File: src/rtl/apb_si_pkg.sv
// Shared types and constants for the APB slave-interface router.
package apb_si_pkg;

  // Routing target. The encoding of S0..S2 matches the slave index field.
  typedef enum logic [1:0] {
    TGT_S0   = 2'd0,
    TGT_S1   = 2'd1,
    TGT_S2   = 2'd2,
    TGT_NONE = 2'd3
  } tgt_e;

  typedef enum logic {
    ST_IDLE   = 1'b0,
    ST_ACCESS = 1'b1
  } state_e;

  // Read data returned for unmapped or disabled accesses.
  localparam logic [31:0] SI_DEFAULT_RDATA = 32'h0;

endpackage

File: src/rtl/apb_si_clkgate.sv
// Latch-based clock gate: the enable is sampled while clk is low, so the
// gated clock never shows a partial high pulse.
module apb_si_clkgate (
  input  logic clk,
  input  logic rst_b,
  input  logic en_in,
  output logic pclk
);

  logic en;

  // Transparent while clk is low; cleared asynchronously by reset.
  always_latch begin
    if (!rst_b)
      en <= 1'b0;
    else if (!clk)
      en <= en_in;
  end

  assign pclk = clk & en;

endmodule

File: src/rtl/apb_si.sv
// APB slave-interface router: one master port to three slaves.
// Optional build macro SI_PSLVERR_EN adds the pslverr_s error output.
module apb_si
  import apb_si_pkg::*;
#(
  parameter int ADDR_W  = 16,
  parameter int DATA_W  = 32,
  parameter int DEC_MSB = 15,
  parameter logic [DATA_W-1:0] DEFAULT_RDATA = DATA_W'(SI_DEFAULT_RDATA)
) (
  input  logic              clk,
  input  logic              rst_b,
  input  logic [2:0]        way_en,
  input  logic [DATA_W-1:0] pwdata_mi,
  input  logic [ADDR_W-1:0] paddr_mi,
  input  logic              pwrite_mi,
  input  logic              psel_arb,
  input  logic              penable_arb,
  input  logic [DATA_W-1:0] prdata_s0,
  input  logic [DATA_W-1:0] prdata_s1,
  input  logic [DATA_W-1:0] prdata_s2,
  input  logic              pready_s0,
  input  logic              pready_s1,
  input  logic              pready_s2,
  output logic              pclk_s0,
  output logic              pclk_s1,
  output logic              pclk_s2,
  output logic              psel_s0,
  output logic              psel_s1,
  output logic              psel_s2,
  output logic              penable_s0,
  output logic              penable_s1,
  output logic              penable_s2,
  output logic              pwrite_s,
  output logic [DATA_W-1:0] pwdata_s,
  output logic [ADDR_W-1:0] paddr_s,
  output logic [DATA_W-1:0] prdata_s,
`ifdef SI_PSLVERR_EN
  output logic              pslverr_s,
`endif
  output logic              pready_s
);

  state_e     state, state_nx;
  tgt_e       sel_q, sel_nx, dec_tgt, tgt;
  logic [1:0] idx;
  logic       xfer, enab;
  logic [2:0] pready_v, psel_v, pclk_v;

  assign idx      = paddr_mi[DEC_MSB -: 2];
  assign pready_v = {pready_s2, pready_s1, pready_s0};

  // Live address decode gated by the per-slave enable mask.
  always_comb begin
    dec_tgt = TGT_NONE;
    case (idx)
      2'd0:    if (way_en[0]) dec_tgt = TGT_S0;
      2'd1:    if (way_en[1]) dec_tgt = TGT_S1;
      2'd2:    if (way_en[2]) dec_tgt = TGT_S2;
      default: dec_tgt = TGT_NONE;
    endcase
  end

  // State and captured target registers.
  always_ff @(posedge clk or negedge rst_b) begin
    if (!rst_b) begin
      state <= ST_IDLE;
      sel_q <= TGT_NONE;
    end else begin
      state <= state_nx;
      sel_q <= sel_nx;
    end
  end

  // Next state: latch the target at setup, release on done or deselect.
  always_comb begin
    state_nx = state;
    sel_nx   = sel_q;
    case (state)
      ST_IDLE: begin
        if (psel_arb) begin
          state_nx = ST_ACCESS;
          sel_nx   = dec_tgt;
        end
      end
      ST_ACCESS: begin
        if (!psel_arb || (penable_arb && pready_s))
          state_nx = ST_IDLE;
      end
      default: state_nx = ST_IDLE;
    endcase
  end

  // Target is frozen once the access has started.
  assign tgt  = (state == ST_ACCESS) ? sel_q : dec_tgt;
  // Reset gates every select path so nothing leaks out while held in reset.
  assign xfer = rst_b & psel_arb;
  assign enab = xfer & penable_arb;

  assign psel_v[0] = xfer & (tgt == TGT_S0);
  assign psel_v[1] = xfer & (tgt == TGT_S1);
  assign psel_v[2] = xfer & (tgt == TGT_S2);

  assign psel_s0    = psel_v[0];
  assign psel_s1    = psel_v[1];
  assign psel_s2    = psel_v[2];
  assign penable_s0 = psel_v[0] & penable_arb;
  assign penable_s1 = psel_v[1] & penable_arb;
  assign penable_s2 = psel_v[2] & penable_arb;

  assign pwrite_s = pwrite_mi;
  assign paddr_s  = paddr_mi;
  assign pwdata_s = pwdata_mi;

  // Return path mux; unmapped targets complete with zero wait states.
  always_comb begin
    pready_s = 1'b0;
    prdata_s = '0;
    if (xfer) begin
      case (tgt)
        TGT_S0: begin
          prdata_s = prdata_s0;
          pready_s = pready_s0 & penable_arb;
        end
        TGT_S1: begin
          prdata_s = prdata_s1;
          pready_s = pready_s1 & penable_arb;
        end
        TGT_S2: begin
          prdata_s = prdata_s2;
          pready_s = pready_s2 & penable_arb;
        end
        default: begin
          if (penable_arb) begin
            pready_s = 1'b1;
            prdata_s = DEFAULT_RDATA;
          end
        end
      endcase
    end
  end

`ifdef SI_PSLVERR_EN
  logic [2:0] pready_q;

  // Previous slave ready, used to spot a ready edge outside an enable phase.
  always_ff @(posedge clk or negedge rst_b) begin
    if (!rst_b)
      pready_q <= '0;
    else
      pready_q <= pready_v;
  end

  assign pslverr_s = rst_b & ((enab & (tgt == TGT_NONE)) |
                              ((|(pready_v & ~pready_q)) & ~penable_arb));
`else
  logic unused_ok;
  assign unused_ok = &{1'b0, pready_v, enab};
`endif

  genvar g;
  generate
    for (g = 0; g < 3; g++) begin : g_cg
      apb_si_clkgate u_cg (
        .clk   (clk),
        .rst_b (rst_b),
        .en_in (way_en[g]),
        .pclk  (pclk_v[g])
      );
    end
  endgenerate

  assign pclk_s0 = pclk_v[0];
  assign pclk_s1 = pclk_v[1];
  assign pclk_s2 = pclk_v[2];

endmodule

File: config.mk
export PLATFORM = asap7
export DESIGN_NAME = apb_si
export DESIGN_NICKNAME = d
export VERILOG_FILES = /design/src/rtl/apb_si_pkg.sv /design/src/rtl/apb_si_clkgate.sv /design/src/rtl/apb_si.sv
export SDC_FILE = /design/constraint.sdc
export NUM_CORES = 1
export LEC_CHECK = 0
export CORE_AREA = 1 1 8.6 8.8
export CORNER = WC
export DETAILED_ROUTE_END_ITERATION = 10
export DIE_AREA = 0 0 9.6 9.8
export DONT_BUFFER_PORTS = 1
export SETUP_SLACK_MARGIN = 40.0
export SYNTH_ARGS = -nofsm -noshare
export SYNTH_HDL_FRONTEND = slang
export SYNTH_SLANG_ARGS = --single-unit
File: constraint.sdc
# times in ps, capacitances in fF
create_clock -name clk -period 430 [get_ports clk]
set_input_delay 43 -clock clk [delete_from_list [all_inputs] [get_ports clk]]
set_output_delay 43 -clock clk [all_outputs]
set_load 5 [all_outputs]
==> results of run 1 <==
-- final cells by class --
| class | count | area share |
|---|---|---|
| flip-flops and latches | 6 | 0.0665 |
| tie cells | 3 | 0.00483 |
| clock buffers | 20 | 0.0676 |
| inverters | 7 | 0.0118 |
| repair buffers | 60 | 0.209 |
| well taps | 56 | 0.0601 |
| multi-input cells | 135 | 0.580 |
-- through the flow --
step	cells	setup WS [ps]	hold slack [ps]	instance area, µm²	utilization
3_3_place_gp	220	10.4	-172	20.0	0.350
3_5_place_dp	220	7.47	-172	20.0	0.350
4_1_cts	279	-99.5	0.00967	26.0	0.454
5_1_grt	287	-114	6.26	27.2	0.476
6_report	287	-105	8.75	27.2	0.476
2_1_floorplan	253	-10.7	-172	25.4	-
-- registers in the layout, indices dropped and copies added, names as in the netlist --
name          count
g_cg.u_cg.en      3
state             1
sel_q             2
-- final timing paths --
path / start / end / slack [ps] / depth (start not counted)
setup / recovery: state$_DFF_PN0_ / prdata_s[0] / -105 / 6
hold / removal: way_en[0] / g_cg[0].u_cg.en$_DLATCH_P_ / 9 / 4
setup reg to reg: state$_DFF_PN0_ / state$_DFF_PN0_ / 33 / 6
hold reg to reg: sel_q[0]$_DFFE_PN1P_ / sel_q[0]$_DFFE_PN1P_ / 121 / 2
max in group gated: rst_b / clock gate / 157 / 9
max in group asynchronous: rst_b / sel_q[0]$_DFFE_PN1P_ / 291 / 8
min in group gated: rst_b / clock gate / 10 / 9
min in group asynchronous: rst_b / sel_q[1]$_DFFE_PN1P_ / 91 / 8
-- power by group through the flow --
| stage | combinational [µW] | sequential [µW] | clock [µW] |
|---|---|---|---|
| after floorplan | 61.1 | 9.74 | 6.59 |
| after global placement | 42.1 | 9.80 | 6.59 |
| after detailed placement | 42.3 | 9.81 | 6.59 |
| after CTS | 51.0 | 9.58 | 74.4 |
| after global routing | 57.4 | 9.63 | 77.3 |
| final | 55.5 | 9.62 | 74.6 |
-- per-layer routing --
layer | vias up | share of wire | wire length [µm]
M7 | - | 0 | 0
M5 | 22 | 0.12 | 96
M4 | 153 | 0.22 | 176
M2 | 1126 | 0.25 | 203
M1 | 815 | - | -
M6 | 0 | 0.0086 | 7
M3 | 265 | 0.41 | 332
-- cells by family after synthesis --
kind of cell    share of synthesized area
buf+inv                             0.345
other cells                       0.00174
simple gates                        0.116
compound gates                      0.466
flops                              0.0453
latches                            0.0262
-- synthesized netlist by cell type, drive strengths merged --
cell | n | area, µm²
AND3 | 5 | 0.554
TIEHI | 1 | 0.0437
AOI21 | 3 | 0.350
AO221 | 1 | 0.146
DFFASRHQN | 3 | 1.14
NAND3 | 1 | 0.160
NAND2 | 5 | 0.496
NOR3 | 1 | 0.160
AOI22 | 1 | 0.146
OA21 | 1 | 0.102
OA31 | 1 | 0.219
OA211 | 33 | 3.85
OAI21 | 1 | 0.117
AO22 | 1 | 0.146
AO21 | 33 | 2.89
AO32 | 32 | 3.73
AND2 | 14 | 1.34
INV | 7 | 0.321
DHL | 3 | 0.656
AND4 | 1 | 0.102
OR3 | 1 | 0.0875
BUF | 102 | 8.33
-- critical path, stage by stage (launching register included) --
cell	delay, ps
DFFASRHQNx1	91
BUFx3	42
NAND2x2	18
BUFx10	43
OA211x2	59
AO21x1	34
AO32x2	70
-- repair_timing --
action	CTS	global route
gates resized for setup	68	16
endpoints found under the hold margin	10	1
hold buffers	31	1
setup buffers	4	5
cloned	4	2
setup endpoints to repair	46	46
pin swaps	12	31
-- placed cells by master (no fill, tap or decap), types with 3 or more instances in the layout --
cell | synthesis | routed
BUFx2 | 65 | 51
AO21x1 | 33 | 33
OA211x2 | 33 | 33
AO32x2 | 0 | 32
BUFx6f | 6 | 16
BUFx3 | 31 | 10
AND2x4 | 2 | 7
INVx1 | 6 | 6
AND2x2 | 12 | 6
AOI21x1 | 3 | 3
NAND2x1 | 4 | 3
DFFASRHQNx1 | 3 | 3
TIEHIx1 | 1 | 3
==> results by group, run 1 <==
Global routing
  • Number of global-route vias before repair: between 2k and 2.5k
  • First-pass GRT wire length: between 1 and 1.5 mm
  • M2 usage: 0.161
  • Gr ovfl total: 0
  • M3 GRT Util: 0.170
  • Largest net degree at the start of global routing: 35
  • M4 GRT Util: 0.0716
  • Most used routing layer: M3
  • Total Routing Usage GR: 0.0970

Floorplan
  • IO Pins: between 200 and 250
  • Width of the die: ~9.6 µm
  • Die area: between 90 and 100 µm²
  • Core area: between 50 and 60 µm²
  • Initial Utilization: 0.439
  • Core Rows: 28
  • Die height: 9.80 µm

Timing
  • Final setup vio count: 45
  • Max Slew Vio Count: 0
  • Setup Skew: ~2.4 ps
  • Setup_tns: -3918 ps
  • Crit share post-route: 1.24
  • Setup repair after global routing missed its margin: yes
  • Hold Fails Final Rpt: 0
  • Final worst setup slack: -105 ps
  • Worst-margin pin slew: 110 ps
  • Tmin final: around 530 ps
  • Rel. slew slack: 0.656
  • FMAX: about 1900 MHz

Yosys
  • YS warnings: 1
  • Netlist Area Pre-Place: ~25 µm²
  • Post-synthesis cell count: between 200 and 300
  • Post-synth cell types: 28
  • Seq cells post-synth: 6
  • Synthesized area per cell: ~0.1 µm²

Setup path
  • Worst EP required: between 300 and 400 ps
  • CP Launch Type: flip-flop
  • Worst Path Arrival: ~500 ps
  • CP Class: reg -> out
  • CP Max Fanout: 33
  • Crit. End Element: primary output

Finish
  • Fillers: 274
  • Syn-to-layout area delta: 8.37%
  • Net count, final: around 390
  • Ant diodes: 0
  • Area of the multi-input gates: around 16 µm²
  • Layout cell share with drive strength beyond 1: 0.740
  • FF+latch area: 1.81 µm²

Power
  • Switching share of total power: 0.359
  • Overall power: 140 µW
  • Combinational share of power: 0.397
  • NetSw: around 50 µW
  • Flop pwr share: 0.069
  • Cell Pwr Density: 5140 mW/mm²
  • P_leak: 0.384 µW
  • VDD IR-drop max: approximately 1.4 mV
  • Clock share of power: 0.534
  • Internal power: just under 90 µW

Status
  • Status: complete, but fails checks
  • Failing checks: negative setup slack

Placed design
  • GPL Wtd Cong: around 0.53
  • Number of port buffers: 0
  • Dpl hpwl: 514 µm

Route
  • Avg WL per Cell: roughly 2.8 µm
  • Via count: 2,381
  • Post-Route WL: a little over 800 µm
  • Drt pass-1 iters: 4
  • Initial DRC count: slightly below 80
  • Vias per cell: ~8.3
  • Post-route DRC: 0
  • ANT nets after route: 0

Worst hold path
  • Hold crit path type: in -> latch

Clock network
  • Worst-Skew Late Latency: around 120 ps
  • CTS tree: done
  • Reg clk slew, reported paths: between 10 and 15 ps

Flow run
  • Number of max-cap violations: 0
(Power assumes the default switching activity.)
==> run 2: changes to the inputs <==
--- a/config.mk
+++ b/config.mk
@@ -5,11 +5,12 @@
 export SDC_FILE = /design/constraint.sdc
 export NUM_CORES = 1
 export LEC_CHECK = 0
-export CORE_AREA = 1 1 8.6 8.8
+export BUFFER_PORTS_ARGS = -buffer_cell BUFx2_ASAP7_75t_R
+export CORE_AREA = 1 1 10 10.2
 export CORNER = WC
 export DETAILED_ROUTE_END_ITERATION = 10
-export DIE_AREA = 0 0 9.6 9.8
-export DONT_BUFFER_PORTS = 1
+export DIE_AREA = 0 0 11 11.2
+export PLACE_DENSITY = 0.78
 export SETUP_SLACK_MARGIN = 40.0
 export SYNTH_ARGS = -nofsm -noshare
 export SYNTH_HDL_FRONTEND = slang
==> results by group, run 2 (synthesis results as in run 1) <==
Global routing
  • Total Routing Usage GR: 0.0845 (was 0.0970)
  • First-pass GRT wire length: 1.32 mm (was 1.12 mm)
  • Gr ovfl total: 0 (unchanged)
  • Number of global-route vias before repair: 2,980 (was 2,278)
  • Largest net degree at the start of global routing: 33 (was 35)

Route
  • Initial DRC count: 89 (was 77)
  • Avg WL per Cell: 2.12 µm (was 2.84 µm)
  • Via count: 2,993 (was 2,381)
  • Drt pass-1 iters: 5 (was 4)
  • Post-Route WL: 920 µm (was 815 µm)
  • DR WL M3: 399 µm (was 332 µm)
  • Post-route DRC: 0 (unchanged)
  • ANT nets after route: 0 (unchanged)
  • WL M4: 136 µm (was 176 µm)
  • Wire length on M2: 284 µm (was 203 µm)
  • Vias per cell: 6.90 (was 8.30)

Power
  • NetSw: 58.5 µW (was 50.2 µW)
  • Flop pwr share: 0.056 (was 0.069)
  • Clock share of power: 0.547 (was 0.534)
  • Cell Pwr Density: 4620 mW/mm² (was 5140 mW/mm²)
  • VDD IR-drop max: 1.60 mV (was 1.43 mV)
  • Internal power: 115 µW (was 89.2 µW)
  • Combinational share of power: 0.397 (about the same)
  • Switching share of total power: 0.337 (was 0.359)
  • P_leak: 0.571 µW (was 0.384 µW)

Timing
  • Crit share post-route: 1.29 (was 1.24)
  • Final worst setup slack: -125 ps (was -105 ps)
  • Setup repair after global routing missed its margin: yes (unchanged)
  • Rel. slew slack: 0.719 (was 0.656)
  • Setup_tns: -4652 ps (was -3918 ps)
  • Max Slew Vio Count: 0 (unchanged)
  • Final setup vio count: 45 (unchanged)
  • Setup Skew: 3.54 ps (was 2.40 ps)
  • FMAX: 1800 MHz (was 1870 MHz)
  • Tmin final: 555 ps (was 535 ps)
  • Hold Fails Final Rpt: 0 (unchanged)
  • Worst-margin pin slew: 89.9 ps (was 110 ps)

Clock network
  • Reg clk slew, reported paths: 17 ps (was 14 ps)
  • Worst-Skew Late Latency: 124 ps (was 122 ps)
  • CTS tree: done (unchanged)

Finish
  • Max FFs per register: 3 (unchanged)
  • Layout cell share with drive strength beyond 1: 0.745 (was 0.740)
  • Commonest non-fill, non-tap cell in the layout: BUFx2 (unchanged)
  • Syn-to-layout area delta: 49.8% (was 8.37%)
  • Net count, final: 522 (was 385)
  • Most frequent cells in the layout: BUFx2, BUFx3, AO21x1, OA211x2, AO32x1 (was BUFx2, AO21x1, OA211x2)
  • Largest registers: g_cg.u_cg.en: 3 flops, sel_q: 2 flops, state: 1 flops (unchanged)
  • Reg with most FFs: g_cg.u_cg.en (unchanged)
  • Final instance area: 37.6 µm² (was 27.2 µm²)
  • Post-Route Utilization: 0.470 (was 0.476)
  • Ant diodes: 0 (unchanged)
  • Fin cells: 434 (was 287)

Floorplan
  • Width of the die: 11 µm (was 9.60 µm)
  • Die height: 11.2 µm (was 9.80 µm)
  • Core Rows: 33 (was 28)
  • Core area: 79.9 µm² (was 57.2 µm²)
  • IO Pins: 246 (unchanged)
  • Initial Utilization: 0.314 (was 0.439)
  • Die area: 123 µm² (was 94.1 µm²)

Status
  • Status: complete, but fails checks (unchanged)
  • Failing checks: negative setup slack (unchanged)

Setup path
  • CP Max Fanout: 9 (was 33)
  • CP Class: reg -> out (unchanged)
  • Worst EP required: 387 ps (about the same)
  • Crit. End Element: primary output (unchanged)
  • Worst Path Arrival: 512 ps (was 492 ps)
  • CP Launch Type: flip-flop (unchanged)

Placed design
  • Placed cell count: 383 (was 220)
  • Dpl hpwl: 655 µm (was 514 µm)
  • GPL Wtd Cong: 0.559 (was 0.530)
  • Number of port buffers: 151 (was 0)
  • Post-place instance area: 31.5 µm² (was 20.0 µm²)

Worst hold path
  • Hold crit path type: in -> reg (was in -> latch)

Flow run
  • Number of max-cap violations: 0 (unchanged)
run 2: cell count changes in the layout (fill, tap and decap cells not counted), moves of 7 or more:
cell and delta:
AO32x1 +32, AO32x2 -32, BUFx2 +96, BUFx3 +35, BUFx6f +7
run 2: metal layers:
layer  up-vias  part of all wire  track usage
M4         156              0.15       0.0448
M5          14              0.10       0.0625
M1        1089                 -            -
M7           -                 0            0
M6           0            0.0065      0.00725
M2        1420              0.31        0.154
M3         314              0.43        0.154
run 2: final timing paths:
kind                       cells after the start                   end                 start  slack, ps
min in group gated                             9            clock gate                 rst_b         14
max in group asynchronous                      8  sel_q[1]$_DFFE_PN1P_                 rst_b        292
min reg2reg                                    1  sel_q[0]$_DFFE_PN1P_  sel_q[0]$_DFFE_PN1P_         96
min in group asynchronous                      8  sel_q[0]$_DFFE_PN1P_                 rst_b         90
max reg2reg                                    6       state$_DFF_PN0_       state$_DFF_PN0_         49
min                                            4  sel_q[1]$_DFFE_PN1P_              psel_arb          4
max                                            7           prdata_s[0]       state$_DFF_PN0_       -125
max in group gated                             9            clock gate                 rst_b        153
run 2: critical path: stages (launching register included):
cell,delay [ps]
DFFASRHQNx1,107
BUFx3,43
AND2x4,31
AO22x2,45
AND2x4,39
BUFx6f,32
AO32x1,51
BUFx3,40
run 2: timing repair:
action,CTS,global route
setup buffers,1,2
hold buffers,19,0
pin swaps,2,3
endpoints found under the hold margin,10,0
endpoints found under the setup margin,46,45
cloned,1,3
resized for setup,73,22
run 2: power by group through the flow:
stage	clock [µW]	sequential, µW	combinational [µW]
floorplan	6.59	9.74	61.1
global placement	8.49	9.74	60.6
detailed placement	8.49	9.81	61.0
CTS	94.2	9.72	66.4
global route	98.3	9.78	71.6
finish	94.9	9.75	69.0
run 2: area by class of cell:
class	instances	area, µm²
multi-input cells	135	15.1
clock buffers	28	2.70
tie cells	3	0.131
well taps	66	1.92
repair buffers	189	15.5
inverters	7	0.321
flip-flops and latches	6	1.81
fillers	394	42.3
run 2: metrics by stage:
stage               hold slack, ps  setup WS, ps  power (µW)
CTS                           5.21          -114         170
floorplan                     -172         -10.7        77.4
finish                        4.47          -125         174
detailed placement            -133          2.12        79.3
global route                  3.81          -136         180
global placement              -134          8.20        78.9
==> run 3: changes to the inputs <==
--- a/config.mk
+++ b/config.mk
@@ -5,11 +5,12 @@
 export SDC_FILE = /design/constraint.sdc
 export NUM_CORES = 1
 export LEC_CHECK = 0
+export ABC_AREA = 1
 export BUFFER_PORTS_ARGS = -buffer_cell BUFx2_ASAP7_75t_R
-export CORE_AREA = 1 1 10 10.2
+export CORE_AREA = 1 1 9.9 10.1
 export CORNER = WC
 export DETAILED_ROUTE_END_ITERATION = 10
-export DIE_AREA = 0 0 11 11.2
+export DIE_AREA = 0 0 10.9 11.1
 export PLACE_DENSITY = 0.78
 export SETUP_SLACK_MARGIN = 40.0
 export SYNTH_ARGS = -nofsm -noshare
==> results by group, run 3 <==
Floorplan
  • Width of the die: 10.9 µm (was 11 µm)
  • Initial Utilization: 0.299 (was 0.314)
  • Core area: 78.9 µm² (was 79.9 µm²)
  • IO Pins: 246 (unchanged)
  • Die height: 11.1 µm (was 11.2 µm)
  • Core Rows: 33 (unchanged)
  • Die area: 121 µm² (was 123 µm²)

Route
  • Avg WL per Cell: 1.81 µm (was 2.12 µm)
  • DR WL M3: 365 µm (was 399 µm)
  • Drt pass-1 iters: 2 (was 5)
  • Vias per cell: 5.80 (was 6.90)
  • Post-Route WL: 835 µm (was 920 µm)
  • Post-route DRC: 0 (unchanged)
  • Via count: 2,678 (was 2,993)
  • Initial DRC count: 11 (was 89)
  • Top sig layer: M6 (unchanged)
  • WL M4: 92 µm (was 136 µm)
  • Wire length on M2: 265 µm (was 284 µm)
  • ANT nets after route: 0 (unchanged)

Clock network
  • CTS tree: done (unchanged)
  • Reg clk slew, reported paths: 16 ps (was 17 ps)
  • Worst-Skew Late Latency: 123 ps (was 124 ps)

Timing
  • Max Slew Vio Count: 0 (unchanged)
  • Hold Fails Final Rpt: 0 (unchanged)
  • Setup_tns: -4563 ps (was -4652 ps)
  • Worst-margin pin slew: 171 ps (was 89.9 ps)
  • Setup repair after global routing missed its margin: yes (unchanged)
  • Final worst setup slack: -121 ps (was -125 ps)
  • FMAX: 1820 MHz (was 1800 MHz)
  • Rel. slew slack: 0.467 (was 0.719)
  • Final setup vio count: 45 (unchanged)
  • Crit share post-route: 1.28 (was 1.29)
  • Tmin final: 551 ps (was 555 ps)
  • Setup Skew: 2.44 ps (was 3.54 ps)

Power
  • Clock share of power: 0.497 (was 0.547)
  • Flop pwr share: 0.050 (was 0.056)
  • Combinational share of power: 0.454 (was 0.397)
  • NetSw: 73.9 µW (was 58.5 µW)
  • Cell Pwr Density: 4560 mW/mm² (was 4620 mW/mm²)
  • P_leak: 0.668 µW (was 0.571 µW)
  • Internal power: 119 µW (was 115 µW)
  • VDD IR-drop max: 1.89 mV (was 1.60 mV)
  • Switching share of total power: 0.382 (was 0.337)

Yosys
  • Seq cells post-synth: 6 (unchanged)
  • Post-synthesis cell count: 223 (was 251)
  • Synthesized area per cell: 0.106 µm² (was 0.0999 µm²)
  • Largest area contributor in the netlist: AOI22x1 (was BUFx2)
  • Async set-reset flop share out of synthesis: 0.500 (unchanged)
  • Top post-synthesis cells by area: AOI22x1, NAND2x1, BUFx2, AOI21x1, NAND2x2 (was BUFx2, OA211x2, AO32x1, AO21x1, BUFx3)
  • Post-synth top area share: 0.198 (was 0.189)
  • Netlist Area Pre-Place: 23.6 µm² (was 25.1 µm²)
  • Post-synth cell types: 18 (was 28)
  • YS warnings: 1 (unchanged)
  • Commonest cells post-synth: BUFx2, NAND2x1, AOI22x1, AOI21x1, AND2x2 (was BUFx2, AO21x1, OA211x2, AO32x1, BUFx3)
  • Top FF cell, synth: DHLx1 (unchanged)
  • Most frequent cell after synthesis: BUFx2 (unchanged)

Status
  • Status: complete, but fails checks (unchanged)
  • Failing checks: negative setup slack (unchanged)

Setup path
  • Worst EP required: 387 ps (about the same)
  • CP Class: reg -> out (unchanged)
  • Crit. End Element: primary output (unchanged)
  • Worst Path Arrival: 508 ps (was 512 ps)
  • CP Launch Type: flip-flop (unchanged)
  • CP Max Fanout: 8 (was 9)

Finish
  • Largest registers: g_cg.u_cg.en: 3 flops, sel_q: 2 flops, state: 1 flops (unchanged)
  • Layout cell share with drive strength beyond 1: 0.694 (was 0.745)
  • Ant diodes: 0 (unchanged)
  • Net count, final: 550 (was 522)
  • Syn-to-layout area delta: 79.5% (was 49.8%)
  • Commonest non-fill, non-tap cell in the layout: BUFx2 (unchanged)
  • Reg with most FFs: g_cg.u_cg.en (unchanged)
  • Post-Route Utilization: 0.537 (was 0.470)
  • Fillers: 417 (was 394)
  • Final instance area: 42.4 µm² (was 37.6 µm²)
  • Max FFs per register: 3 (unchanged)
  • Most frequent cells in the layout: BUFx2, BUFx6f, NAND2x1 (was BUFx2, BUFx3, AO21x1, OA211x2, AO32x1)

Placed design
  • GPL Wtd Cong: 0.550 (was 0.559)
  • Number of port buffers: 151 (unchanged)
  • Placement Setup Slack: -28.4 ps (was 2.12 ps)
  • Post-place instance area: 34.2 µm² (was 31.5 µm²)
  • Dpl hpwl: 631 µm (was 655 µm)

Global routing
  • Number of global-route vias before repair: 2,922 (was 2,980)
  • Largest net degree at the start of global routing: 18 (was 33)
  • Gr ovfl total: 0 (unchanged)
  • Total Routing Usage GR: 0.0860 (was 0.0845)
  • First-pass GRT wire length: 1.31 mm (was 1.32 mm)

Flow run
  • Number of max-cap violations: 0 (unchanged)

Worst hold path
  • Hold crit path type: in -> reg (unchanged)
run 3: cell count changes after synthesis, moves of 4 or more:
| cell | previous run | this run |
|---|---|---|
| AO21x1 | 33 | 2 |
| NAND2x1 | 4 | 48 |
| AOI21x1 | 3 | 27 |
| AO32x1 | 32 | 0 |
| OA211x2 | 33 | 0 |
| BUFx2 | 65 | 51 |
| INVx2 | 1 | 5 |
| AND3x1 | 4 | 0 |
| NOR2x1 | 0 | 9 |
| NAND2x2 | 1 | 9 |
| AOI22x1 | 1 | 32 |
| BUFx3 | 31 | 0 |
run 3: power by group through the flow:
stage               sequential, µW  combinational (µW)  clock [µW]
finish                        9.58                87.7        96.0
global route                  9.64                91.5         101
CTS                           9.58                87.2        95.8
detailed placement            9.67                73.4        8.50
global placement              9.67                72.7        8.50
floorplan                     9.56                63.4        6.59
run 3: path summary, 6_finish.rpt:
path	from	depth (start not counted)	slack (ps)	to
min in group asynchronous	rst_b	7	62	sel_q[1]$_DFFE_PN1P_
min in group gated	rst_b	10	11	clock gate
max reg2reg	state$_DFF_PN0_	9	53	state$_DFF_PN0_
max in group asynchronous	rst_b	7	320	sel_q[0]$_DFFE_PN1P_
max in group gated	rst_b	10	151	clock gate
min reg2reg	sel_q[1]$_DFFE_PN1P_	2	122	sel_q[1]$_DFFE_PN1P_
min	paddr_mi[15]	4	3	sel_q[1]$_DFFE_PN1P_
max	state$_DFF_PN0_	10	-121	prdata_s[29]
run 3: logic make-up after synthesis:
kind of cell	synth area share
other	0.00185
AO/OA/AOI/OAI	0.358
AND/OR/NAND/NOR	0.322
latches	0.0278
buffers and inverters	0.242
flip-flops	0.0481
run 3: stage by stage:
step / total power [µW] / hold WS, ps / std cells
final: 193 / 3.32 / 462
after global routing: 202 / 1.99 / 462
after CTS: 193 / 2.50 / 460
after detailed placement: 91.6 / -147 / 400
after global placement: 90.8 / -147 / 400
after floorplan: 79.5 / -172 / 225
run 3: area by class of cell:
cell class | count | area [µm²] | area share
Sequential cell | 6 | 1.79 | 0.0423
Timing Repair Buffer | 200 | 17.6 | 0.415
Multi-Input combinational cell | 144 | 17.1 | 0.404
Tie cell | 3 | 0.131 | 0.00309
Clock buffer | 28 | 2.73 | 0.0643
Tap cell | 66 | 1.92 | 0.0454
Inverter | 14 | 0.991 | 0.0234
Timing Repair inverter | 1 | 0.102 | 0.00241
run 3: what timing repair did:
item                                   CTS  global route
hold buffers                            24             0
gates cloned                             3             0
setup endpoints to repair               45            46
setup buffers                            8             2
resized for setup                      126             8
pin swaps                               35            15
endpoints found under the hold margin   10             0
run 3: layer usage:
metal  vias to the layer above  track usage
M1                        1033            -
M2                        1259        0.156
M3                         198        0.150
M4                         162       0.0394
M5                          26       0.0755
M6                           0       0.0131
M7                           -            0
run 3: worst max-delay path, stage by stage, from the launching register on:
cell and delay (ps):
DFFASRHQNx1 91, BUFx6f 42, INVx3 12, AND2x2 29, AOI21x1 20, NAND2x2 40, NOR2x2 28, BUFx6f 37
AOI22x1 31, NAND2x2 18, BUFx6f 31
